$ cat src/rtl/alu_seq.sv
// alu_seq: request-side sequencer for the combinational ALU.
// Accepts one operation per req handshake and holds registered operands and
// function code on the ALU for SETTLE_CYCLES edges. It then captures the
// qualified result and returns it through the rsp handshake. Illegal function
// codes and divide-by-zero are answered directly, without using the ALU.
// Optional feature: define ALU_SEQ_STICKY_FLAGS_EN to build flags_clr /
// flags_sticky, which accumulate every response's flags.
module alu_seq #(
  parameter int unsigned SETTLE_CYCLES = 1
) (
  input  logic        clk,
  input  logic        reset,
  input  logic        req_valid,
  output logic        req_ready,
  input  logic [5:0]  req_func,
  input  logic [31:0] req_op1,
  input  logic [31:0] req_op2,
  output logic [31:0] alu_op1,
  output logic [31:0] alu_op2,
  output logic [5:0]  alu_func,
  input  logic [34:0] alu_result,
  output logic        rsp_valid,
  input  logic        rsp_ready,
  output logic [31:0] rsp_data,
  output logic        rsp_above,
  output logic        rsp_equals,
  output logic        rsp_overflow,
  output logic        rsp_illegal,
`ifdef ALU_SEQ_STICKY_FLAGS_EN
  input  logic        flags_clr,
  output logic [3:0]  flags_sticky,
`endif
  output logic        busy
);

  localparam logic [5:0] FN_ADD = 6'b100000;
  localparam logic [5:0] FN_SUB = 6'b100010;
  localparam logic [5:0] FN_MUL = 6'b011000;
  localparam logic [5:0] FN_DIV = 6'b011010;
  localparam logic [5:0] FN_AND = 6'b100100;
  localparam logic [5:0] FN_OR  = 6'b100101;
  localparam logic [5:0] FN_NOT = 6'b100111;

  localparam logic [3:0] CNT_INIT = 4'(SETTLE_CYCLES - 1);

  typedef enum logic [1:0] {
    ST_IDLE   = 2'b00,
    ST_SETTLE = 2'b01,
    ST_RESP   = 2'b10
  } state_t;

  // Returns 1 for function codes the ALU implements.
  function automatic logic func_legal(input logic [5:0] f);
    logic ok;
    case (f)
      FN_ADD, FN_SUB, FN_MUL, FN_DIV, FN_AND, FN_OR, FN_NOT: ok = 1'b1;
      default:                                               ok = 1'b0;
    endcase
    return ok;
  endfunction

  state_t      state_q, state_d;
  logic [3:0]  cnt_q, cnt_d;
  logic [31:0] op1_q, op1_d;
  logic [31:0] op2_q, op2_d;
  logic [5:0]  func_q, func_d;
  logic [31:0] rsp_data_q, rsp_data_d;
  // Flag order: {illegal, overflow, equals, above}.
  logic [3:0]  rsp_flags_q, rsp_flags_d;
  logic        load_rsp_s;
  logic        keep_cmp_s;
  logic        keep_ovf_s;

  // Flags from the ALU are only meaningful for some functions.
  assign keep_cmp_s = (func_q == FN_SUB);
  assign keep_ovf_s = (func_q == FN_ADD) || (func_q == FN_SUB) || (func_q == FN_MUL);

  // Next-state, operand load, counter and response-capture decisions.
  always_comb begin
    state_d     = state_q;
    cnt_d       = cnt_q;
    op1_d       = op1_q;
    op2_d       = op2_q;
    func_d      = func_q;
    rsp_data_d  = rsp_data_q;
    rsp_flags_d = rsp_flags_q;
    load_rsp_s  = 1'b0;
    case (state_q)
      ST_IDLE: begin
        if (req_valid) begin
          if (!func_legal(req_func)) begin
            // Screened: the ALU never sees an illegal code.
            rsp_data_d  = 32'h0000_0000;
            rsp_flags_d = 4'b1000;
            load_rsp_s  = 1'b1;
            state_d     = ST_RESP;
          end else if ((req_func == FN_DIV) && (req_op2 == 32'h0000_0000)) begin
            // Screened: divide-by-zero is reported as overflow.
            rsp_data_d  = 32'h0000_0000;
            rsp_flags_d = 4'b0100;
            load_rsp_s  = 1'b1;
            state_d     = ST_RESP;
          end else begin
            op1_d   = req_op1;
            op2_d   = req_op2;
            func_d  = req_func;
            cnt_d   = CNT_INIT;
            state_d = ST_SETTLE;
          end
        end else begin
          state_d = ST_IDLE;
        end
      end
      ST_SETTLE: begin
        if (cnt_q == 4'd0) begin
          rsp_data_d  = alu_result[31:0];
          rsp_flags_d = {1'b0,
                         alu_result[34] & keep_ovf_s,
                         alu_result[33] & keep_cmp_s,
                         alu_result[32] & keep_cmp_s};
          load_rsp_s  = 1'b1;
          state_d     = ST_RESP;
        end else begin
          cnt_d = cnt_q - 4'd1;
        end
      end
      ST_RESP: begin
        if (rsp_ready) begin
          state_d = ST_IDLE;
        end else begin
          state_d = ST_RESP;
        end
      end
      default: begin
        state_d = ST_IDLE;
      end
    endcase
  end

  // State, counter, ALU-side and response registers.
  always_ff @(posedge clk or posedge reset) begin
    if (reset) begin
      state_q     <= ST_IDLE;
      cnt_q       <= 4'd0;
      op1_q       <= 32'h0000_0000;
      op2_q       <= 32'h0000_0000;
      func_q      <= 6'b000000;
      rsp_data_q  <= 32'h0000_0000;
      rsp_flags_q <= 4'b0000;
    end else begin
      state_q     <= state_d;
      cnt_q       <= cnt_d;
      op1_q       <= op1_d;
      op2_q       <= op2_d;
      func_q      <= func_d;
      rsp_data_q  <= rsp_data_d;
      rsp_flags_q <= rsp_flags_d;
    end
  end

`ifdef ALU_SEQ_STICKY_FLAGS_EN
  logic [3:0] sticky_q;

  // Sticky flag accumulation; a coincident response load overrides a clear.
  always_ff @(posedge clk or posedge reset) begin
    if (reset) begin
      sticky_q <= 4'b0000;
    end else if (load_rsp_s) begin
      sticky_q <= flags_clr ? rsp_flags_d : (sticky_q | rsp_flags_d);
    end else if (flags_clr) begin
      sticky_q <= 4'b0000;
    end else begin
      sticky_q <= sticky_q;
    end
  end

  assign flags_sticky = sticky_q;
`endif

  assign req_ready    = (state_q == ST_IDLE);
  assign busy         = (state_q == ST_SETTLE) || (state_q == ST_RESP);
  assign rsp_valid    = (state_q == ST_RESP);
  assign alu_op1      = op1_q;
  assign alu_op2      = op2_q;
  assign alu_func     = func_q;
  assign rsp_data     = rsp_data_q;
  assign rsp_illegal  = rsp_flags_q[3];
  assign rsp_overflow = rsp_flags_q[2];
  assign rsp_equals   = rsp_flags_q[1];
  assign rsp_above    = rsp_flags_q[0];

endmodule

$ cat config.mk
export PLATFORM = asap7
export DESIGN_NAME = alu_seq
export DESIGN_NICKNAME = d
export VERILOG_FILES = /design/src/rtl/alu_seq.sv
export SDC_FILE = /design/constraint.sdc
export NUM_CORES = 1
export LEC_CHECK = 0
export ABC_AREA = 1
export BUFFER_PORTS_ARGS = -buffer_cell BUFx4_ASAP7_75t_R
export CAP_MARGIN = 0
export CORE_UTILIZATION = 46
export CORNER = BC
export CTS_CLUSTER_DIAMETER = 50
export DETAILED_ROUTE_END_ITERATION = 10
export PLACE_DENSITY_LB_ADDON = 0.3
export SETUP_SLACK_MARGIN = 50.0
export SYNTH_ARGS = -nofsm -noshare
export SYNTH_HDL_FRONTEND = slang
export SYNTH_SLANG_ARGS = --single-unit
$ cat constraint.sdc
# times in ps, capacitances in fF
create_clock -name clk -period 250 [get_ports clk]
set_input_delay 50 -clock clk [delete_from_list [all_inputs] [get_ports clk]]
set_output_delay 50 -clock clk [all_outputs]
set_load 1 [all_outputs]
# ---- Word level (Yosys, flattened, before mapping)
# Index checks and enable logic that the tools add are counted.
dict set report classes {
  add_sub_neg 1
  n_eq_ne 18
  muxes 24
  n_bitwise 4
  n_reduce_logical 12
}
# op count
set ops {}
lappend ops {{two-way mux 32 bit} 4}
lappend ops {{one-hot mux 32 bit (2 select lines)} 1}
lappend ops {{equality test 6 bit (second input constant)} 7}
lappend ops {{logical NOT 32 bit} 1}
lappend ops {{two-way mux 4 bit} 8}
lappend ops {{equality test 6 x 5 -> 1 bit (second input constant)} 3}
lappend ops {{one-hot mux 4 bit (2 select lines)} 2}
lappend ops {{two-way mux 2 bit} 5}
lappend ops {{!= test 2 bit (second input constant)} 4}
lappend ops {{AND reduction 4 bit} 2}
lappend ops {{OR reduction 7 bit} 1}
lappend ops {{one-hot mux 2 bit (3 select lines)} 1}
lappend ops {{AND reduction 5 bit} 1}
lappend ops {{logical NOT 4 bit} 1}
lappend ops {{subtractor 4 x 1 -> 4 bit (second input constant)} 1}
lappend ops {{AND 1 bit} 3}
lappend ops {{logical OR 1 bit} 3}
lappend ops {{two-way mux 1 bit} 3}
lappend ops {{!= test 3 x 2 -> 1 bit (second input constant)} 1}
lappend ops {{equality test 2 x 1 -> 1 bit (second input constant)} 1}
lappend ops {{equality test 2 bit (second input constant)} 1}
lappend ops {{logical NOT 2 bit} 1}
lappend ops {{!= test 2 x 1 -> 1 bit (second input constant)} 1}
lappend ops {{nonzero test 2 bit} 1}
lappend ops {{2 further kinds} 2}
dict set report totals {
  ff_bits 112
  input_bits 109
  out_inout_bits 109
  wordCells 66
}

# ---- Logic depth before layout (Yosys ltp)
# Gate-level depths: netlist (run 1).
dict set report depth {
  ltp_word 8
  depth_mapped 11
  ltp_nobuf 9
}

# ---- Worst setup path after synthesis (run 1)
# No wires, ideal clock.
dict set report synth_path {
  path_type {input to register}
  start {input port req_func[3]}
  end {register rsp_data_q[0] (netlist: rsp_data[0])}
  arrival_time_ps 206.0
  required_time_ps 235.1
  setup_slack_ps 29.1
  path_stages 10
  path_buffers 1
  path_cell_list {AND2x4 -> NAND2x2 -> NOR2x2 -> NOR2x1 -> NAND2x2 -> OAI21x1 -> OAI21x1 -> BUFx6f -> NAND2x1 -> NAND2x1}
}
dict set report synth_between {
  elab_chain_cells 8
  word_cells_on_any_way 17
}
# item line_no
set synth_rtl {}
lappend synth_rtl {{from (decl)} 15} ;# input logic [5:0] req_func,
lappend synth_rtl {{equality test 6 x 5 -> 1 bit, or another cell as far along} {55, 97}}
lappend synth_rtl {{OR reduction 7 bit} 55} ;# case (f)
lappend synth_rtl {{two-way mux 1 bit} 55}
lappend synth_rtl {{two-way mux 1 bit} 90} ;# if (req_valid) begin
lappend synth_rtl {{two-way mux 1 bit} 88} ;# case (state_q)
lappend synth_rtl {{two-way mux 32 bit} 91} ;# if (!func_legal(req_func)) begin
lappend synth_rtl {{two-way mux 32 bit} 90}
lappend synth_rtl {{one-hot mux 32 bit (2 select lines)} 88}
lappend synth_rtl {{to (signal assigned)} 156} ;# rsp_data_q <= rsp_data_d;
lappend synth_rtl {{to (decl)} 67} ;# logic [31:0] rsp_data_q, rsp_data_d;
# Parallel ways exist; a longest one is shown, timed or not. The select of a mux whose other input is x is not followed.
# A chain may end at the register's enable or synchronous reset.

# ---- Worst setup path in the final report (run 1)
dict set report layout_path {
  start {register state_q[1]}
  end {output port busy}
}
dict set report layout_between {
  elab_chain_cells 2
  word_cells_on_any_way 3
}
# item line_no
set layout_rtl {}
lappend layout_rtl {{from (decl)} 62} ;# state_t state_q, state_d;
lappend layout_rtl {{from (signal assigned)} 151} ;# state_q <= state_d;
lappend layout_rtl {{equality test 2 x 1 -> 1 bit or equality test 2 bit (tied branches)} 181} ;# assign busy = (state_q == ST_SETTLE) || (state_q == ST_RESP);
lappend layout_rtl {{logical OR 1 bit (*)} 181}
lappend layout_rtl {{to (decl)} 33} ;# output logic busy
# Every way passes the cells marked *; elsewhere a longest branch is shown, timed or not.

==> reports/metrics.csv, run 1 <==
metric,value,unit
status,"complete, no violations",
Max-Cap Viols,0,
ranking of synthesized cells by area,"DFFASRHQNx1, NAND2x1, OAI21x1",
Worst slew margin,0.6826,
Gate power share,0.574,
DRT Pass-1 Iters,4,
fill count,1074,
switching part of the total,0.3905,
"Min Clock Period, post-route",215.5,ps
area delta synth->final,38.31,%
effective utilization at floorplan,0.4678,
WL per Instance,1.659,um
net switching power,1.277,mW
standby leakage power,64.03,nW
Detailed Place HPWL,1473,um
worst min-delay path class,input pin to flip-flop,
fraction of layout cells with a size suffix above 1,0.2822,
startpoint types,flip-flop,
kind of critical path,flip-flop to output port,
P_int,1.993,mW
xor and xnor area share after synthesis,0.001787,
Setup TNS,0,ps
sequential area share after synthesis,0.4731,
ANT cells,0,
Final Skew,3.281,ps
worst-path cell chain,BUFx10 -> NOR2x2 -> INVx2 -> NAND2x1 -> BUFx4f,
Final Non-Filler Cells,1158,
register bit total from synthesis,112,
Worst Path Required,200,ps
Final Max Tran Viols,0,
number of global-route vias before repair,6349,
crit share post-route,0.8620,
CTS buffer count,9,
post-synth top area share,0.4731,
RSZ-0062 raised after global routing,true,
die area,254.9,um^2
crit path buf inv count,3,
IO Pins,218,
"IR drop worst, VDD",6713,uV
die width,15.97,um
complex-gate fraction of the synthesized area,0.1170,
Critical Path End Type,output port,
"Arr. time, crit path",166,ps
CORE AREA,191.8,um^2
DRC,0,
hold_buf cts,0,
"Slowest-stage cell, CP",DFFASRHQNx1,
Syn Inst Count,710,
sequential share of power,0.316,
Worst-Margin Slew,101.6,ps
Cell Rows,51,
largest family of logic cells by synthesized area,simple AND/OR/NAND/NOR gates,
cell taking the most area after synthesis,DFFASRHQNx1,
worst skew pair latency,50,ps
Top delay family on crit path,flip-flops,
Port Buf Inserts,217,
PD cells,26340,nW/um^2
Clock power frac,0.111,
final RePlAce weighted congestion,0.5320,
chip height,15.97,um
total vias in the final route,6699,
gr usage total,0.09154,
Root Buffer,BUFx4,
Crit Path Max Fanout,4,
Tot Pwr,3.270,mW
grt ovf,0,
synth warn,1,
CTS tree,done,
adder-cell share of the synthesized area,0,
Setup-failing EPs final,0,
clk slew on worst S/H paths,24,ps
via/cell ratio,5.785,
CP peak stage delay,55,ps
first-pass GRT wire length,3068,um
clock buffer depth,2,
simple-gate area share of the yosys netlist,0.2894,
1st-iter DRT viols,143,
Max Clk Rate,4640,MHz
largest net degree at the start of global routing,43,
H-tree depth,3,
final-stage net count,1160,
distinct cell type count after synthesis,23,
CTS Sinks,112,
final wirelength,1921,um
syn avg cell area,0.1264,um^2
Final Hold Viols,0,
Post-Place Cells,1127,
post-route ant nets,0,
area of the mapped netlist,89.74,um^2
==> cell usage after synthesis (all sizes together) <==
master,count
BUF,28
OAI21,77
NAND3,4
AND3,35
TIEHI,1
INV,188
AOI21,8
DFFASRHQN,112
NOR3,1
AND4,2
NOR2,34
NAND2,206
AND2,5
AO21,2
OA21,4
AND5,2
XOR2,1
==> stage by stage <==
step / instance area [um^2] / utilization / setup WS [ps] / hold WS (ps)
floorplan: 96.21 / - / 29.11 / 45.30
global placement: 119.6 / 0.6232 / 9.565 / 49.21
detailed placement: 119.6 / 0.6232 / 7.748 / 49.19
CTS: 122.4 / 0.6378 / 30.36 / 7.364
global route: 124.1 / 0.6470 / 27.65 / 5.245
finish: 124.1 / 0.6470 / 34.50 / 9.604
==> cells in the final DEF (no fill, tap or decap), drive strengths merged <==
cell type / count
AND2: 5
BUF: 259
DFFASRHQN: 112
NAND3: 4
TIEHI: 112
AND3: 35
NOR3: 1
AO21: 2
NAND2: 206
OAI21: 77
NOR2: 34
OA21: 4
AND4: 2
INV: 192
XOR2: 1
AND5: 2
AOI21: 8
==> power groups by stage <==
stage	Combinational (mW)	Clock [mW]	Sequential [mW]
after floorplan	1.11	0	1.04
after global placement	1.71	0	1.05
after detailed placement	1.72	0	1.05
after CTS	1.79	0.367	1.04
after global routing	1.97	0.386	1.04
final	1.88	0.362	1.03
==> area by class of cell <==
cell class                      instances  area, um^2  area share
Clock buffer                           12       1.298     0.01045
Clock inverter                          4      0.3353    0.002702
Inverter                              188       8.311     0.06696
Multi-Input combinational cell        381       37.63      0.3032
Sequential cell                       112       42.46      0.3421
Tap cell                              102       2.974     0.02396
Tie cell                              112       4.899     0.03947
Timing Repair Buffer                  247       26.21      0.2112
==> final timing paths <==
path	from	end	slack (ps)	cells after the start
max	state_q[1]	busy	35	5
min	req_func[4]	alu_func[5]	10	2
max reg2reg	state_q[1]	rsp_data[8]	39	10
min reg2reg	alu_op1[8]	alu_op1[8]	50	3
max in group asynchronous	reset	alu_op1[24]	169	3
min in group asynchronous	reset	rsp_data[9]	11	2
==> registers in the layout, summed over array words and instances (netlist names) <==
name,flops
cnt_q,4
rsp_data,32
alu_func,6
alu_op1,32
state_q,2
alu_op2,32
rsp_flags_q,4
==> kinds of logic after synthesis <==
logic type	count (synthesis)
simple gates	289
buf+inv	216
flops	112
compound gates	91
xor+xnor	1
other cells	1
==> metal layers <==
metal  routed length [um]  global-route usage  vias up
M7                      0                   0        -
M6                      0                   0        0
M5                    116             0.03594        0
M4                    254             0.04763      115
M3                    855              0.1620      446
M2                    694              0.2094     3511
M1                      -                   -     2627
==> what timing repair did <==
action | 4_1_cts | 5_1_grt
gates resized for setup | 14 | 26
pin swaps | 1 | 4
endpoints found under the hold margin | 0 | 0
gates cloned | 1 | 3
setup buffers | 7 | 4
endpoints found under the setup margin | 15 | 106
No activity file was read; power rests on OpenSTA's default activity.
==> run 2: changes to the inputs <==
- ABC_AREA: 1 -> 0
- CORE_MARGIN: unset -> 0.5
- TNS_END_PERCENT: unset -> 5
==> run 2 against run 1 <==
Sequential share of layout area is 4.4 points higher; fmax is 5.0% higher; global-route usage is 2.1 points higher; synthesized cell count is 25% lower; critical path depth is 1 lower; design area is 12% lower; register-to-register slack better by 9.8 ps; via count is 7.2% lower.
==> reports/metrics.csv, run 2 <==
metric,value,unit,change
Synth async-reset ratio,1.000,,unchanged
CTS tree,done,,unchanged
worst setup margin,44.78,ps,was 34.50 ps
distinct cell type count after synthesis,29,,was 23
first-pass GRT wire length,2838,um,was 3068 um
die area,195.7,um^2,was 254.9 um^2
Worst Path Required,200,ps,about the same
clock buffer depth,2,,unchanged
PD cells,27880,nW/um^2,"was 26,340 nW/um^2"
Setup-failing EPs final,0,,unchanged
CTS buffer count,9,,unchanged
register bit total from synthesis,112,,unchanged
commonest register cell after synthesis,DFFASRHQNx1,,unchanged
sequential area share after synthesis,0.5470,,was 0.4731
post-route ant nets,0,,unchanged
startpoint types,flip-flop,,unchanged
final wirelength,1790,um,was 1921 um
"most common cell after layout, fill and taps aside",BUFx4,,unchanged
Root Buffer,BUFx4,,unchanged
Max-Cap Viols,0,,unchanged
CTS Sinks,112,,unchanged
hold_ws,7.863,ps,was 9.604 ps
"Arr. time, crit path",155,ps,was 166 ps
Worst-Margin Slew,115.3,ps,was 101.6 ps
clk slew on worst S/H paths,22,ps,was 24 ps
crit share post-route,0.8209,,was 0.8620
standby leakage power,56.46,nW,was 64.03 nW
area of the mapped netlist,77.62,um^2,was 89.74 um^2
post-synth top area share,0.5470,,was 0.4731
fraction of layout cells with a size suffix above 1,0.4356,,was 0.2822
status,"complete, no violations",,unchanged
worst skew pair latency,49,ps,was 50 ps
Final Hold Viols,0,,unchanged
Final Skew,3.345,ps,was 3.281 ps
Post-synth top cells,"INVx1, DFFASRHQNx1, AO21x1",,"was NAND2x1, INVx1, DFFASRHQNx1"
DRT Pass-1 Iters,4,,unchanged
effective utilization at floorplan,0.4740,,was 0.4678
1st-iter DRT viols,212,,was 143
CORE AREA,163.8,um^2,was 191.8 um^2
kind of critical path,flip-flop to output port,,unchanged
ANT cells,0,,unchanged
synth warn,1,,unchanged
final RePlAce weighted congestion,0.5673,,was 0.5320
grt ovf,0,,unchanged
Worst slew margin,0.6398,,was 0.6826
Critical Path End Type,output port,,unchanged
Crit Path Max Fanout,3,,was 4
Final Max Tran Viols,0,,unchanged
total vias in the final route,6215,,"was 6,699"
Cell Rows,47,,was 51
H-tree depth,3,,unchanged
final-stage net count,974,,"was 1,160"
gr usage total,0.1129,,was 0.09154
fill count,859,,"was 1,074"
die width,13.99,um,was 15.97 um
number of global-route vias before repair,6008,,"was 6,349"
RSZ-0062 raised after global routing,true,,unchanged
chip height,13.99,um,was 15.97 um
via/cell ratio,6.447,,was 5.785
hold_buf cts,0,,unchanged
"IR drop worst, VDD",6763,uV,was 6713 uV
Detailed Place HPWL,1338,um,was 1473 um
Max Clk Rate,4873,MHz,was 4640 MHz
Layout Utilization,0.6707,,was 0.6470
ranking of synthesized cells by area,"DFFASRHQNx1, OA21x2, AO21x1",,"was DFFASRHQNx1, NAND2x1, OAI21x1"
"commonest cells after routing, fill and taps aside","BUFx4, INVx1, DFFASRHQNx1, TIEHIx1, AO21x1",,"was BUFx4, NAND2x1, INVx1, DFFASRHQNx1, TIEHIx1"
WL per Instance,1.857,um,was 1.659 um
cell taking the most area after synthesis,DFFASRHQNx1,,unchanged
Port Buf Inserts,217,,unchanged
area delta synth->final,41.51,%,was 38.31%
"count leader, synth",INVx1,,was NAND2x1
pre-CTS setup slack,-8.374,ps,was 7.748 ps
Syn Inst Count,531,,was 710
largest net degree at the start of global routing,61,,was 43
IO Pins,218,,unchanged
DRC,0,,unchanged
"Min Clock Period, post-route",205.2,ps,was 215.5 ps
syn avg cell area,0.1462,um^2,was 0.1264 um^2
worst min-delay path class,input pin to async pin,,was input pin to flip-flop
run 2: cell types whose count changed after synthesis, moves of 6 or more:
cell / change
NAND2x1: -198
BUFx2: +10
AO21x1: +72
AND3x1: -30
INVx1: -72
OA21x2: +67
AO21x2: +27
OR4x1: +6
OR3x1: +6
AND4x1: +34
OAI21x1: -73
NOR2x1: -29
run 2: power by group:
part | total (mW) | switching [mW] | internal, mW
registers | 1.11 | 0.102 | 1.01
logic | 1.56 | 0.613 | 0.949
clock network | 0.393 | 0.208 | 0.185
total | 3.06 | 0.924 | 2.14
run 2: kinds of logic after synthesis:
family / synth area share
compound gates: 0.2438
buf+inv: 0.1119
flops: 0.5470
other cells: 0.0005635
simple gates: 0.09673
run 2: critical path, cell delays in order (launching register included):
cell         delay [ps]
DFFASRHQNx1          48
INVx2                13
AND2x4               16
OR2x2                16
BUFx6f               12
run 2: final cells by class:
| class | instances | area (um^2) | area share |
|---|---|---|---|
| sequential | 112 | 42.46 | 0.3865 |
| timing repair buffer | 249 | 25.78 | 0.2347 |
| inverter | 114 | 5.016 | 0.04566 |
| tie | 112 | 4.899 | 0.04460 |
| clock inverter | 1 | 0.07290 | 0.0006637 |
| multi-input combinational | 267 | 27.05 | 0.2462 |
| tap | 94 | 2.741 | 0.02495 |
| clock buffer | 15 | 1.837 | 0.01672 |
run 2: what timing repair did:
| item | in CTS | in global routing |
|---|---|---|
| endpoints found under the setup margin | 105 | 107 |
| pin swaps | 5 | 8 |
| setup buffers | 8 | 1 |
| gates cloned | 6 | 0 |
| resized for setup | 26 | 2 |
run 2: per-stage QoR:
| step | TNS (ps) | cells | total power, mW | cell area (um^2) |
|---|---|---|---|---|
| after global placement | -196.3 | 933 | 2.623 | 105.6 |
| after global routing | 0 | 964 | 3.158 | 109.8 |
| after floorplan | 0 | 642 | 2.054 | 82.49 |
| after detailed placement | -472.0 | 933 | 2.644 | 105.6 |
| after CTS | 0 | 963 | 3.065 | 109.6 |
| final | 0 | 964 | 3.063 | 109.8 |
run 2: metal layers:
metal  global-route usage  wire (um)
M2                 0.2486        583
M3                 0.2229        888
M4                0.03907        218
M5                0.04685         99
M6                      0          0
M7                      0          0
run 2: worst paths after layout:
check	startpoint	to	slack [ps]	cells after the start
max	state_q[0]	busy	45	4
min	reset	rsp_data[19]	8	2
max reg2reg	cnt_q[2]	rsp_data[1]	49	6
min reg2reg	rsp_flags_q[3]	rsp_flags_q[3]	39	1
max in group asynchronous	reset	alu_func[2]	166	3
min in group clk	req_op1[2]	alu_op1[2]	17	2
==> run 3: changes to the inputs <==
- ABC_AREA: 0 -> 1
- clock period: 250 -> 210 ps (I/O delays scaled with it)
==> run 3 against run 2 <==
Sequential power up 9.9%; combinational power up 37%; critical path type unchanged; register-to-register slack worse by 38 ps; critical endpoint unchanged; non-clock buffer count up 16; die area up 14%.
==> reports/metrics.csv, run 3 (synthesized netlist as in run 1, its figures left out) <==
metric,value,unit,change
status,"complete, no violations",,unchanged
CTS buffer count,9,,unchanged
Root Buffer,BUFx4,,unchanged
effective utilization at floorplan,0.4696,,was 0.4740
Setup-failing EPs final,0,,unchanged
Clock power frac,0.117,,was 0.128
largest net degree at the start of global routing,45,,was 61
PD cells,30570,nW/um^2,"was 27,880 nW/um^2"
fill count,1057,,was 859
fraction of layout cells with a size suffix above 1,0.2812,,was 0.4356
standby leakage power,63.80,nW,was 56.46 nW
Max-Cap Viols,0,,unchanged
total vias in the final route,6655,,"was 6,215"
Worst slew margin,0.7522,,was 0.6398
Final Skew,2.760,ps,was 3.345 ps
"commonest cells after routing, fill and taps aside","BUFx4, NAND2x1, INVx1, DFFASRHQNx1, TIEHIx1",,"was BUFx4, INVx1, DFFASRHQNx1, TIEHIx1, AO21x1"
number of global-route vias before repair,6434,,"was 6,008"
chip height,14.97,um,was 13.99 um
DRT Pass-1 Iters,4,,unchanged
via/cell ratio,5.659,,was 6.447
switching part of the total,0.3920,,was 0.3017
worst flop-to-flop path endpoint,rsp_flags_q[1],,was rsp_data[1]
Final Max Tran Viols,0,,unchanged
"Slowest-stage cell, CP",DFFASRHQNx1,,unchanged
Critical Path Stages,5,,was 4
Top delay family on crit path,flip-flops,,unchanged
origin of the critical flop-to-flop path,state_q[0],,was cnt_q[2]
first-pass GRT wire length,2916,um,was 2838 um
M3 global-route usage,0.1870,,was 0.2229
Crit Path Max Fanout,3,,unchanged
CP peak stage delay,49,ps,was 48 ps
Max Clk Rate,4988,MHz,
Post-Place Cells,1152,,was 933
worst r2r path cells,9,,was 6
startpoint types,flip-flop,,unchanged
Final Hold Viols,0,,unchanged
GR Layer Usage M2,0.2233,,was 0.2486
Cell Rows,51,,was 47
die area,224.0,um^2,was 195.7 um^2
worst reg-to-reg setup slack,11,ps,was 49 ps
Worst Path Required,168,ps,was 200 ps
Port Buf Inserts,217,,unchanged
worst-path cell chain,BUFx3 -> NOR2x2 -> INVx3 -> NAND2x1 -> BUFx4f,,was INVx2 -> AND2x4 -> OR2x2 -> BUFx6f
crit path buf inv count,3,,was 2
Setup crit end,busy,,unchanged
P_int,2.313,mW,was 2.139 mW
ANT cells,0,,unchanged
Gate power share,0.562,,was 0.510
grt ovf,0,,unchanged
Tot Pwr,3.804,mW,was 3.063 mW
M4 Use GR,0.04497,,was 0.03907
"most common cell after layout, fill and taps aside",BUFx4,,unchanged
hold_buf cts,0,,unchanged
1st-iter DRT viols,159,,was 212
final RePlAce weighted congestion,0.5488,,was 0.5673
area delta synth->final,38.65,%,was 41.51%
"IR drop worst, VDD",8109,uV,was 6763 uV
worst min-delay path class,input pin to async pin,,unchanged
final wirelength,1767,um,was 1790 um
Setup TNS,0,ps,unchanged
DRC,0,,unchanged
Critical Path End Type,output port,,unchanged
"Min Clock Period, post-route",200.5,ps,
crit share post-route,0.9546,,
die width,14.97,um,was 13.99 um
origin of the worst setup path,state_q[0],,unchanged
clock buffer depth,2,,unchanged
sequential share of power,0.321,,was 0.362
CTS Sinks,112,,unchanged
RSZ-0062 raised after global routing,true,,unchanged
net switching power,1.491,mW,was 0.9240 mW
CTS tree,done,,unchanged
H-tree depth,3,,unchanged
Layout Utilization,0.6511,,was 0.6707
clk slew on worst S/H paths,23,ps,was 22 ps
final-stage net count,1178,,was 974
CORE AREA,191.1,um^2,was 163.8 um^2
IO Pins,218,,unchanged
gr usage total,0.09862,,was 0.1129
"Arr. time, crit path",158,ps,was 155 ps
kind of critical path,flip-flop to output port,,unchanged
Worst-Margin Slew,79.31,ps,was 115.3 ps
Final Non-Filler Cells,1176,,was 964
hold_ws,3.474,ps,was 7.863 ps
worst skew pair latency,50,ps,was 49 ps
Detailed Place HPWL,1379,um,was 1338 um
WL per Instance,1.503,um,was 1.857 um
grt peak-use layer,M2,,unchanged
post-route ant nets,0,,unchanged
[run 3: metal layers]
layer  vias to the layer above  share of wire  routed length, um
M1                        2663              -                  -
M2                        3454           0.37                658
M3                         419           0.46                814
M4                         119           0.12                218
M5                           0          0.042                 75
M6                           0              0                  0
M7                           -              0                  0
[run 3: metrics by stage]
stage	cell area, um^2	worst slack, ps
floorplan	94.61	-2.893
global placement	121.6	-17.17
detailed placement	121.6	-21.61
CTS	124.0	5.173
global route	124.4	2.565
finish	124.4	9.524
[run 3: area by class of cell]
cell class / instances / area [um^2] / area share
clock buffer: 11 / 1.268 / 0.01019
clock inverter: 5 / 0.4811 / 0.003867
inverter: 188 / 8.296 / 0.06667
multi-input combinational: 381 / 36.87 / 0.2963
sequential: 112 / 42.46 / 0.3412
tap: 102 / 2.974 / 0.02390
tie: 112 / 4.899 / 0.03937
timing repair buffer: 265 / 27.18 / 0.2184
[run 3: worst min-delay path by stage]
stage | end | slack [ps] | cells past startpoint
2_1_floorplan | alu_func[5] | 37 | 1
3_3_place_gp | alu_op1[0] | 49 | 3
3_5_place_dp | alu_op2[28] | 49 | 3
4_1_cts | rsp_data[4] | 3 | 2
5_1_grt | alu_op1[4] | 0.5 | 3
6_report | rsp_data[28] | 3 | 2
[run 3: timing repair]
action / CTS / global route
pin swaps: 3 / 2
gates resized for setup: 4 / 10
setup buffers: 5 / 1
setup endpoints to repair: 220 / 220
gates cloned: 1 / 1
[run 3: power groups by stage]
stage / clock, mW / combinational [mW] / sequential, mW
after floorplan: 0 / 1.31 / 1.24
after global placement: 0 / 2.06 / 1.25
after detailed placement: 0 / 2.06 / 1.25
after CTS: 0.450 / 2.12 / 1.22
after global routing: 0.472 / 2.24 / 1.23
final: 0.446 / 2.14 / 1.22
